$ cat src/rtl/keypad_psswrd_entry_pkg.sv
// Shared state encoding and key codes for the keypad password entry block.
// Used by keypad_psswrd_entry and its optional timeout counter.
package keypad_psswrd_entry_pkg;

    typedef enum logic [2:0] {
        IDLE = 3'd0,
        D1   = 3'd1,
        D2   = 3'd2,
        SEND = 3'd3,
        ERR  = 3'd4
    } state_t;

    localparam logic [3:0] KEY_CLEAR = 4'hA;
    localparam logic [3:0] KEY_ENTER = 4'hB;

    function automatic logic is_digit(input logic [3:0] code);
        return (code <= 4'd9);
    endfunction

endpackage

$ cat src/rtl/keypad_timeout_cnt.sv
// Inactivity counter: clears on any key, counts while digits are held.
// expired is asserted combinationally when the count hits TIMEOUT_CYCLES-1.
module keypad_timeout_cnt #(
    parameter logic [15:0] TIMEOUT_CYCLES = 16'd1000
) (
    input  logic clk,
    input  logic rst,
    input  logic clr,
    input  logic en,
    output logic expired
);

    logic [15:0] cnt_reg;

    always_ff @(posedge clk) begin
        if (rst) begin
            cnt_reg <= 16'd0;
        end else if (clr) begin
            cnt_reg <= 16'd0;
        end else if (en) begin
            cnt_reg <= cnt_reg + 16'd1;
        end
    end

    assign expired = en && (cnt_reg == (TIMEOUT_CYCLES - 16'd1));

endmodule

$ cat src/rtl/keypad_psswrd_entry.sv
// Two-digit keypad password entry FSM producing an 8-bit attempt and a try pulse.
// Optional inactivity timeout enabled by defining KEYPAD_TIMEOUT_EN.
module keypad_psswrd_entry
    import keypad_psswrd_entry_pkg::*;
#(
    parameter logic [15:0] TIMEOUT_CYCLES = 16'd1000
) (
    input  logic       clk,
    input  logic       rst,
    input  logic       key_valid,
    input  logic [3:0] key_code,
    output logic [7:0] psswrd_atmpt,
    output logic       try_psswrd,
    output logic [1:0] digit_count,
    output logic       entry_error
);

    state_t     state_reg, state_next;
    logic [7:0] value_reg, value_next;
    logic [7:0] atmpt_reg, atmpt_next;
    logic       timeout_expired;
    logic       held_state;

    assign held_state = (state_reg == D1) || (state_reg == D2) || (state_reg == ERR);

`ifdef KEYPAD_TIMEOUT_EN
    keypad_timeout_cnt #(
        .TIMEOUT_CYCLES(TIMEOUT_CYCLES)
    ) u_timeout (
        .clk    (clk),
        .rst    (rst),
        .clr    (key_valid),
        .en     (held_state),
        .expired(timeout_expired)
    );
`else
    logic unused_timeout_cfg;
    assign unused_timeout_cfg = ^TIMEOUT_CYCLES ^ held_state;
    assign timeout_expired    = 1'b0;
`endif

    always_ff @(posedge clk) begin
        if (rst) begin
            state_reg <= IDLE;
            value_reg <= 8'd0;
            atmpt_reg <= 8'd0;
        end else begin
            state_reg <= state_next;
            value_reg <= value_next;
            atmpt_reg <= atmpt_next;
        end
    end

    // value_reg accumulates the held digits as a binary number (max 99).
    always_comb begin
        state_next = state_reg;
        value_next = value_reg;
        atmpt_next = atmpt_reg;
        case (state_reg)
            IDLE: begin
                if (key_valid && is_digit(key_code)) begin
                    value_next = {4'd0, key_code};
                    state_next = D1;
                end
            end
            D1, D2: begin
                if (key_valid) begin
                    if (is_digit(key_code)) begin
                        if (state_reg == D1) begin
                            value_next = value_reg * 8'd10 + {4'd0, key_code};
                            state_next = D2;
                        end else begin
                            value_next = 8'd0;
                            state_next = ERR;
                        end
                    end else if (key_code == KEY_ENTER) begin
                        atmpt_next = value_reg;
                        value_next = 8'd0;
                        state_next = SEND;
                    end else if (key_code == KEY_CLEAR) begin
                        value_next = 8'd0;
                        state_next = IDLE;
                    end
                end
            end
            SEND: begin
                value_next = 8'd0;
                state_next = IDLE;
            end
            ERR: begin
                if (key_valid && (key_code == KEY_CLEAR)) begin
                    state_next = IDLE;
                end
            end
            default: begin
                value_next = 8'd0;
                state_next = IDLE;
            end
        endcase
        // A keystroke counts as activity, so it wins over a simultaneous timeout.
        if (timeout_expired && !key_valid) begin
            value_next = 8'd0;
            state_next = IDLE;
        end
    end

    always_comb begin
        digit_count = 2'd0;
        case (state_reg)
            D1:      digit_count = 2'd1;
            D2:      digit_count = 2'd2;
            default: digit_count = 2'd0;
        endcase
    end

    assign try_psswrd   = (state_reg == SEND);
    assign entry_error  = (state_reg == ERR);
    assign psswrd_atmpt = atmpt_reg;

endmodule

$ cat config.mk
export PLATFORM = asap7
export DESIGN_NAME = keypad_psswrd_entry
export DESIGN_NICKNAME = d
export VERILOG_FILES = /design/src/rtl/keypad_psswrd_entry_pkg.sv /design/src/rtl/keypad_timeout_cnt.sv /design/src/rtl/keypad_psswrd_entry.sv
export SDC_FILE = /design/constraint.sdc
export NUM_CORES = 1
export LEC_CHECK = 0
export ABC_CLOCK_PERIOD_IN_PS = 405
export BUFFER_PORTS_ARGS = -buffer_cell BUFx3_ASAP7_75t_R
export CORE_MARGIN = 1
export CORE_UTILIZATION = 42
export CORNER = BC
export CTS_BUF_LIST = BUFx4_ASAP7_75t_R BUFx8_ASAP7_75t_R BUFx16f_ASAP7_75t_R
export DETAILED_ROUTE_END_ITERATION = 12
export GPL_ROUTABILITY_DRIVEN = 0
export MAX_ROUTING_LAYER = M5
export SKIP_CTS_REPAIR_TIMING = 1
export SYNTH_ARGS = -nofsm -noshare
export SYNTH_HDL_FRONTEND = slang
export SYNTH_SLANG_ARGS = --single-unit
export TNS_END_PERCENT = 1
$ cat constraint.sdc
# times in ps, capacitances in fF
create_clock -name clk -period 405 [get_ports clk]
set_clock_uncertainty 20 [all_clocks]
set_input_delay 20.25 -clock clk [delete_from_list [all_inputs] [get_ports clk]]
set_output_delay 20.25 -clock clk [all_outputs]
set_load 5 [all_outputs]
==> results of run 1 <==
[cell families after synthesis]
| group | after synthesis |
|---|---|
| AO/OA/AOI/OAI | 41 |
| AND/OR/NAND/NOR | 46 |
| adder cells (fa/ha/maj) | 3 |
| XOR/XNOR | 14 |
| flip-flops | 19 |
| buffers and inverters | 30 |
[worst paths after layout]
kind                      from           end  slack (ps)  cells past startpoint
hold reg to reg   value_reg[7]  value_reg[7]          31                      2
hold / removal     key_code[2]  value_reg[2]           3                      4
setup reg to reg  value_reg[3]  value_reg[7]         111                     10
setup / recovery  value_reg[3]  value_reg[7]         111                     10
[metal layers]
| metal | track usage (%) | up-vias |
|---|---|---|
| M1 | - | 559 |
| M2 | 12.3 | 742 |
| M3 | 11.5 | 50 |
| M4 | 2.09 | 10 |
| M5 | 1.46 | 0 |
| M6 | - | 0 |
| M7 | - | - |
[per-stage QoR]
step	utilization (%)	instances
finish	50.7	220
global placement	48.7	209
CTS	49.6	213
global route	50.7	220
detailed placement	48.7	209
floorplan	-	153
[placed cells by master (no fill, tap or decap), types with 2 or more instances in the layout]
cell and instances:
AND4x1 2, BUFx4 3, OAI21x1 2, AO21x1 6, AO21x2 2, BUFx3 18
OA21x2 7, AO221x1 4, OR3x1 2, AOI21x1 2, NOR2x1 10, XNOR2x2 11
AND2x2 2, OA211x2 12, OR2x2 5, NAND2x1 9, AND3x1 8, XOR2x2 2
INVx1 20, DFFHQNx1 19, AO32x1 4, AND4x2 2, FAx1 2, BUFx2 7
[area by class of cell]
| type | count | area, um2 |
|---|---|---|
| clock buffers | 3 | 0.306 |
| clock inverters | 1 | 0.0583 |
| fillers | 251 | 21.5 |
| inverters | 20 | 0.875 |
| multi-input cells | 104 | 11.9 |
| flip-flops and latches | 19 | 5.54 |
| well taps | 48 | 1.40 |
| repair buffers | 25 | 2.08 |
[worst register-to-register path: cells and delay by family, from the launching register on]
kind | cells | stage delay, ps
AND/OR/NAND/NOR | 1 | 24
XOR/XNOR | 5 | 124
adder cells (fa/ha/maj) | 2 | 37
flip-flops | 1 | 51
buffers and inverters | 1 | 14
AO/OA/AOI/OAI | 1 | 17
[power groups by stage]
stage / clock, mW / sequential (mW) / combinational [mW]
2_1_floorplan: 0 / 0.0829 / 0.0645
3_3_place_gp: 0 / 0.0853 / 0.0670
3_5_place_dp: 0 / 0.0854 / 0.0673
4_1_cts: 0.0432 / 0.0828 / 0.0676
5_1_grt: 0.0452 / 0.0831 / 0.0717
6_report: 0.0430 / 0.0826 / 0.0690
==> results.ini, run 1 <==
[drt]
drc = 0
drtPass1Iterations = 4
drt_iter0_drc = 19
maxUsedRoutingLayer = M5
routedLengthm2_um = 145
routed_via_density = 6.19
m4_length_um = 19
dr_wl_m3_um = 169
vias = 1361
final_antenna_net_count = 0
wl_per_cell_um = 1.56
routed_wl_um = 343

[floorplan]
core_area_um2 = 43.7
die_h_um = 8.79
dieArea_um2 = 77.3
placementRows = 24
die_x_um = 8.79
start_util_pct = 44.3
ios = 19

[synthesis]
synthFlopType = DFFHQNx1
synthTopCellsByCount = INVx1, DFFHQNx1, OA211x2
yosysWarnings = 1
synth_area_um2 = 19.4
synthesis.nets = 162
yosysMostFrequentCell = INVx1
synthArstFlopShare_pct = 0
synth_compound_area_share_pct = 24.3
ys_ff_latch = 19
synth_comb_area_leader = compound AO/OA/AOI/OAI gates
synth.yosys.seq_area_share_pct = 28.6
synth_simple_gate_area_share_pct = 22.8
syn_inst = 153
ys_top_cells_by_area = DFFHQNx1, XNOR2x2, OA211x2
syn_area_per_cell_um2 = 0.127
synth-xor-area-share_pct = 11.7
synth.distinct_cells = 34
yosysTopAreaCell = DFFHQNx1
yosysTopAreaCellShare_pct = 28.6
synthAdderAreaFrac_pct = 2.78

[global_routing]
grt_pass1_vias = 1258
grt_max_degree = 20
grt_first_pass_wirelength_um = 559
grt_usage_pct = 7.34
grt_overflow = 0

[sta]
tns_ps = 0
fin_crit_sh_pct = 72.6
finalHoldViolCount = 0
rsz0062_at_grt = no
max_freq_mhz = 3400
worst_hold_slack_ps = 3.39
slew_viol_final = 0
worst_pin_slew_ps = 79.1
setup_viol = 0
min_period_ps = 294
layout_setup_ws_ps = 111
slew_headroom_pct = 75.3

[worst_setup_path]
cp_max_fo = 5
slowest_delay_ps = 51
cp_slowest_cell = DFFHQNx1
crit_top_cell = XNOR2x2
crit_family = XOR/XNOR gates
crit_chain = XNOR2x2 -> OR3x1 -> FAx1 -> INVx1 -> FAx1 -> XNOR2x2 -> XNOR2x2 -> XNOR2x2 -> XNOR2x2 -> AO32x1
start_kind = flop
arrival_ps = 306
path_class = flop to flop
crit_required_ps = 417
end_kind = flop
path_buf_inv = 1

[final_layout]
drive_above_1_share_pct = 44.8
diodes = 0
nNetsFinal = 182
areaGrowthSynthToFinish_pct = 14.4
stdcell_area_um2 = 22.2

[outcome]
status = complete, no violations

[placed_design]
dpl_cell_area_um2 = 21.3
numPortBuffers = 18
dp_hpwl_um = 257
place_ws_ps = 107

[cts]
clk-insertion-delay-late_ps = 40
cts_buffers = 3
path_clk_slew_ps = 17
cts_tree = built
root_buffer = BUFx4
htree_levels = 1
cts.path.max_buffers = 2
clock_sinks = 19

[power_and_ir_drop]
power.density_nw_per_um2 = 8770
ir_worst_vdd_mv = 2.42
switching_share_pct = 32.7
p_seq_share_pct = 42.4
p_total_mw = 0.195
p_leak_nw = 14.8
p_int_mw = 0.131
p_switching_mw = 0.0635
combPwrFrac_pct = 35.5
clockPowerShare_pct = 22.1

[run]
drv_cap = 0

[worst_hold_path]
holdCritPathClass = input pin to flop

(Power assumes the default switching activity.)
==> run 2, diff against run 1 <==
--- a/config.mk
+++ b/config.mk
@@ -5,7 +5,7 @@
 export SDC_FILE = /design/constraint.sdc
 export NUM_CORES = 1
 export LEC_CHECK = 0
-export ABC_CLOCK_PERIOD_IN_PS = 405
+export ABC_CLOCK_PERIOD_IN_PS = 240
 export BUFFER_PORTS_ARGS = -buffer_cell BUFx3_ASAP7_75t_R
 export CORE_MARGIN = 1
 export CORE_UTILIZATION = 42
==> constraint.sdc (replaced) <==
# times in ps, capacitances in fF
create_clock -name clk -period 240 [get_ports clk]
set_clock_uncertainty 20 [all_clocks]
set_input_delay 12 -clock clk [delete_from_list [all_inputs] [get_ports clk]]
set_output_delay 12 -clock clk [all_outputs]
set_load 5 [all_outputs]
==> run 2 against run 1 <==
The flow now finishes with violations (negative setup slack). Combinational power is 110% higher. Global-route usage rose by 0.39 points. Critical endpoint unchanged. Largest power group is now combinational cells. Cell area increased by 7.3%. Total power increased by 78%.
==> results.ini, run 2 (synthesis results as in run 1) <==
[power_and_ir_drop]
combPwrFrac_pct = 40.8
p_total_mw = 0.347
switching_share_pct = 31.7
power.density_nw_per_um2 = 14600
p_leak_nw = 16.6
p_int_mw = 0.237
p_seq_share_pct = 38.7
ir_worst_vdd_mv = 2.61
clockPowerShare_pct = 20.5
p_switching_mw = 0.110

[sta]
setup_viol = 2
max_freq_mhz = 3590
slew_viol_final = 0
worst_hold_slack_ps = 0.714
fin_crit_sh_pct = 116
tns_ps = -55.3
finalHoldViolCount = 0
slew_headroom_pct = 75.1
worst_pin_slew_ps = 79.5
min_period_ps = 278
rsz0062_at_grt = yes
layout_setup_ws_ps = -38.4

[floorplan]
placementRows = 24
ios = 19
die_h_um = 8.79
start_util_pct = 44.3
dieArea_um2 = 77.3
core_area_um2 = 43.7
die_x_um = 8.79

[outcome]
failed_checks = negative setup slack
status = finished, violations left

[run]
drv_cap = 0

[placed_design]
dp_hpwl_um = 278
numPortBuffers = 18

[cts]
htree_levels = 1
cts_buffers = 3
clock_sinks = 19
path_clk_slew_ps = 17
root_buffer = BUFx4
cts.path.max_buffers = 2
clk-insertion-delay-late_ps = 39
cts_tree = built

[drt]
routed_wl_um = 359
drt_iter0_drc = 23
drtPass1Iterations = 4
vias = 1475
final_antenna_net_count = 0
drc = 0
routed_via_density = 6.17
wl_per_cell_um = 1.50

[worst_hold_path]
hold_depth = 3
holdCritPathClass = input pin to flop

[global_routing]
grt_pass1_vias = 1392
grt_first_pass_wirelength_um = 592
grt_max_degree = 20
grt_overflow = 0
grt_usage_pct = 7.73

[final_layout]
utilization_pct = 54.4
areaGrowthSynthToFinish_pct = 22.8
final_cell_mix = BUFx3, INVx1, DFFHQNx1, OA211x2, XNOR2x2
diodes = 0
final_common_cell = BUFx3
nFillCells = 239
nNetsFinal = 201
drive_above_1_share_pct = 50.3

[worst_setup_path]
end_kind = flop
start_kind = flop
cp_max_fo = 2
path_class = flop to flop
crit_required_ps = 252
r2r_cells = 10
arrival_ps = 290

run 2: changes by cell type in the layout (fill, tap and decap cells not counted):
| cell | previous run | this run |
|---|---|---|
| BUFx3 | 18 | 34 |
| BUFx2 | 7 | 10 |
run 2: per-stage QoR:
stage	setup WS, ps	cells	area, um2
after global placement	-41.7	224	22.6
after floorplan	-50.8	153	19.4
after detailed placement	-43.4	224	22.6
final	-38.4	239	23.8
after global routing	-43.6	239	23.8
after CTS	-39.6	228	23.0
run 2: worst paths after layout:
| kind | end | from | slack (ps) |
|---|---|---|---|
| max | value_reg[7] | value_reg[3] | -38 |
| min | value_reg[3] | key_code[3] | 0.7 |
| max reg2reg | value_reg[7] | value_reg[3] | -38 |
| min reg2reg | value_reg[7] | value_reg[7] | 31 |
run 2: power groups by stage:
stage | clock network, mW | logic [mW] | registers (mW)
final | 0.0712 | 0.142 | 0.134
after global routing | 0.0754 | 0.147 | 0.135
after CTS | 0.0724 | 0.136 | 0.134
after detailed placement | 0 | 0.136 | 0.139
after global placement | 0 | 0.135 | 0.139
after floorplan | 0 | 0.109 | 0.140
run 2: critical path, cell delays in order (launching register included):
cell      delay, ps
DFFHQNx1         42
XNOR2x2          28
OR3x1            23
FAx1             17
INVx1            12
FAx1             18
XNOR2x2          28
XNOR2x2          21
XNOR2x2          24
XNOR2x2          20
AO32x1           17
run 2: layer usage:
layer  up-vias  part of all wire (%)  GRT usage (%)  wire length (um)
M1         598                     -              -                 -
M5           0                   2.5           1.85                 9
M6           0                     0              -                 0
M7           -                     0              -                 0
M2         799                    39           12.6               140
M3          64                    50           12.4               178
M4          14                   8.4           1.82                30
run 2: cell type report:
type / count / area (um2) / area share (%)
multi-input cells: 104 / 11.9 / 50.1
flip-flops and latches: 19 / 5.54 / 23.3
repair buffers: 44 / 3.70 / 15.6
well taps: 48 / 1.40 / 5.88
inverters: 20 / 0.875 / 3.67
clock buffers: 3 / 0.306 / 1.29
clock inverters: 1 / 0.0583 / 0.245
==> run 3, diff against run 2 <==
--- a/config.mk
+++ b/config.mk
@@ -14,6 +14,7 @@
 export DETAILED_ROUTE_END_ITERATION = 12
 export GPL_ROUTABILITY_DRIVEN = 0
 export MAX_ROUTING_LAYER = M5
+export PLACE_DENSITY_LB_ADDON = 0.08
 export SKIP_CTS_REPAIR_TIMING = 1
 export SYNTH_ARGS = -nofsm -noshare
 export SYNTH_HDL_FRONTEND = slang
==> run 3 against run 2 <==
The flow still finishes with violations (negative setup slack). Register-to-register slack about the same. Final cell count up 0.42%. Worst setup slack better by 0.29 ps. Sequential power about the same. Via count up 1.6%. Die area unchanged. Total power down 0.14%. Count of clock-buffer cells in the layout unchanged. Sequential share of layout area down 0.071 points. Core utilization up 0.17 points. Critical path type unchanged. Critical endpoint unchanged.
==> results.ini, run 3 (synthesis results as in run 1) <==
[outcome]
status = finished, violations left
failed_checks = negative setup slack

[floorplan]
core_area_um2 = 43.7
placementRows = 24
die_h_um = 8.79
start_util_pct = 44.3
ios = 19
dieArea_um2 = 77.3
die_x_um = 8.79

[final_layout]
areaGrowthSynthToFinish_pct = 23.2
final_common_cell = BUFx3
utilization_pct = 54.6
nNetsFinal = 202
final_cell_mix = BUFx3, INVx1, DFFHQNx1, OA211x2
drive_above_1_share_pct = 50.5
nFillCells = 231
diodes = 0

[drt]
vias = 1498
drc = 0
wl_per_cell_um = 1.53
routed_wl_um = 366
drt_iter0_drc = 33
final_antenna_net_count = 0
routed_via_density = 6.24
drtPass1Iterations = 2

[cts]
htree_levels = 1
root_buffer = BUFx4
clk-insertion-delay-late_ps = 39
path_clk_slew_ps = 18
cts.path.max_buffers = 2
clock_sinks = 19
cts_tree = built
cts_buffers = 3

[power_and_ir_drop]
ir_worst_vdd_mv = 3.12
p_leak_nw = 16.7
power.density_nw_per_um2 = 14500

[worst_hold_path]
holdCritPathClass = input pin to flop
hold_depth = 4

[placed_design]
numPortBuffers = 18
dp_hpwl_um = 278
place_ws_ps = -43.7

[global_routing]
grt_max_degree = 20
grt_first_pass_wirelength_um = 601
grt_usage_pct = 7.85
grt_overflow = 0
grt_pass1_vias = 1407

[sta]
slew_headroom_pct = 74.2
worst_pin_slew_ps = 82.6
setup_viol = 2
worst_hold_slack_ps = 1.75
rsz0062_at_grt = yes
min_period_ps = 278
fin_crit_sh_pct = 116
max_freq_mhz = 3600
finalHoldViolCount = 0
layout_setup_ws_ps = -38.1
slew_viol_final = 0

[worst_setup_path]
cp_max_fo = 2
path_class = flop to flop
crit_required_ps = 251
start_kind = flop
arrival_ps = 289
end_kind = flop
r2r_cells = 10

[run]
drv_cap = 0

==> run 3: per-stage QoR <==
step	TNS (ps)	power, mW	cell area (um2)	instances
2_1_floorplan	-84.8	0.249	19.4	153
3_3_place_gp	-68.6	0.275	22.7	225
3_5_place_dp	-73.1	0.276	22.7	225
4_1_cts	-68.4	0.344	23.1	229
5_1_grt	-72.0	0.356	23.9	240
6_report	-58.4	0.347	23.9	240
==> run 3: path summary, 6_finish.rpt <==
path	from	to	slack (ps)
setup / recovery	value_reg[3]	value_reg[7]	-38
hold / removal	key_code[0]	value_reg[0]	2
setup reg to reg	value_reg[3]	value_reg[7]	-38
hold reg to reg	value_reg[7]	value_reg[7]	31
==> run 3: report_power, final <==
part | switching [mW] | total, mW | internal [mW] | leakage (nW)
combinational | 0.0640 | 0.141 | 0.0774 | 13.3
sequential | 0.00673 | 0.135 | 0.128 | 3.12
clock | 0.0391 | 0.0706 | 0.0315 | 0.261
==> run 3: layout make-up <==
type,count,area (um2),share of cell area (%)
clock buffers,3,0.306,1.28
flip-flops and latches,19,5.54,23.2
multi-input cells,104,11.9,49.9
well taps,48,1.40,5.86
clock inverters,1,0.0583,0.244
repair buffers,45,3.78,15.8
inverters,20,0.875,3.66
==> run 3: critical path: stages, from the launching register on <==
cell      delay (ps)
DFFHQNx1          42
XNOR2x2           28
OR3x1             24
FAx1              17
INVx1             12
FAx1              18
XNOR2x2           28
XNOR2x2           20
XNOR2x2           24
XNOR2x2           20
AO32x1            17
==> run 3: metal layers <==
layer	vias to the layer above	wire length, um	track usage, %
M4	15	18	1.07
M7	-	0	-
M5	0	10	1.68
M6	0	0	-
M2	819	151	13.4
M1	599	-	-
M3	65	185	12.9
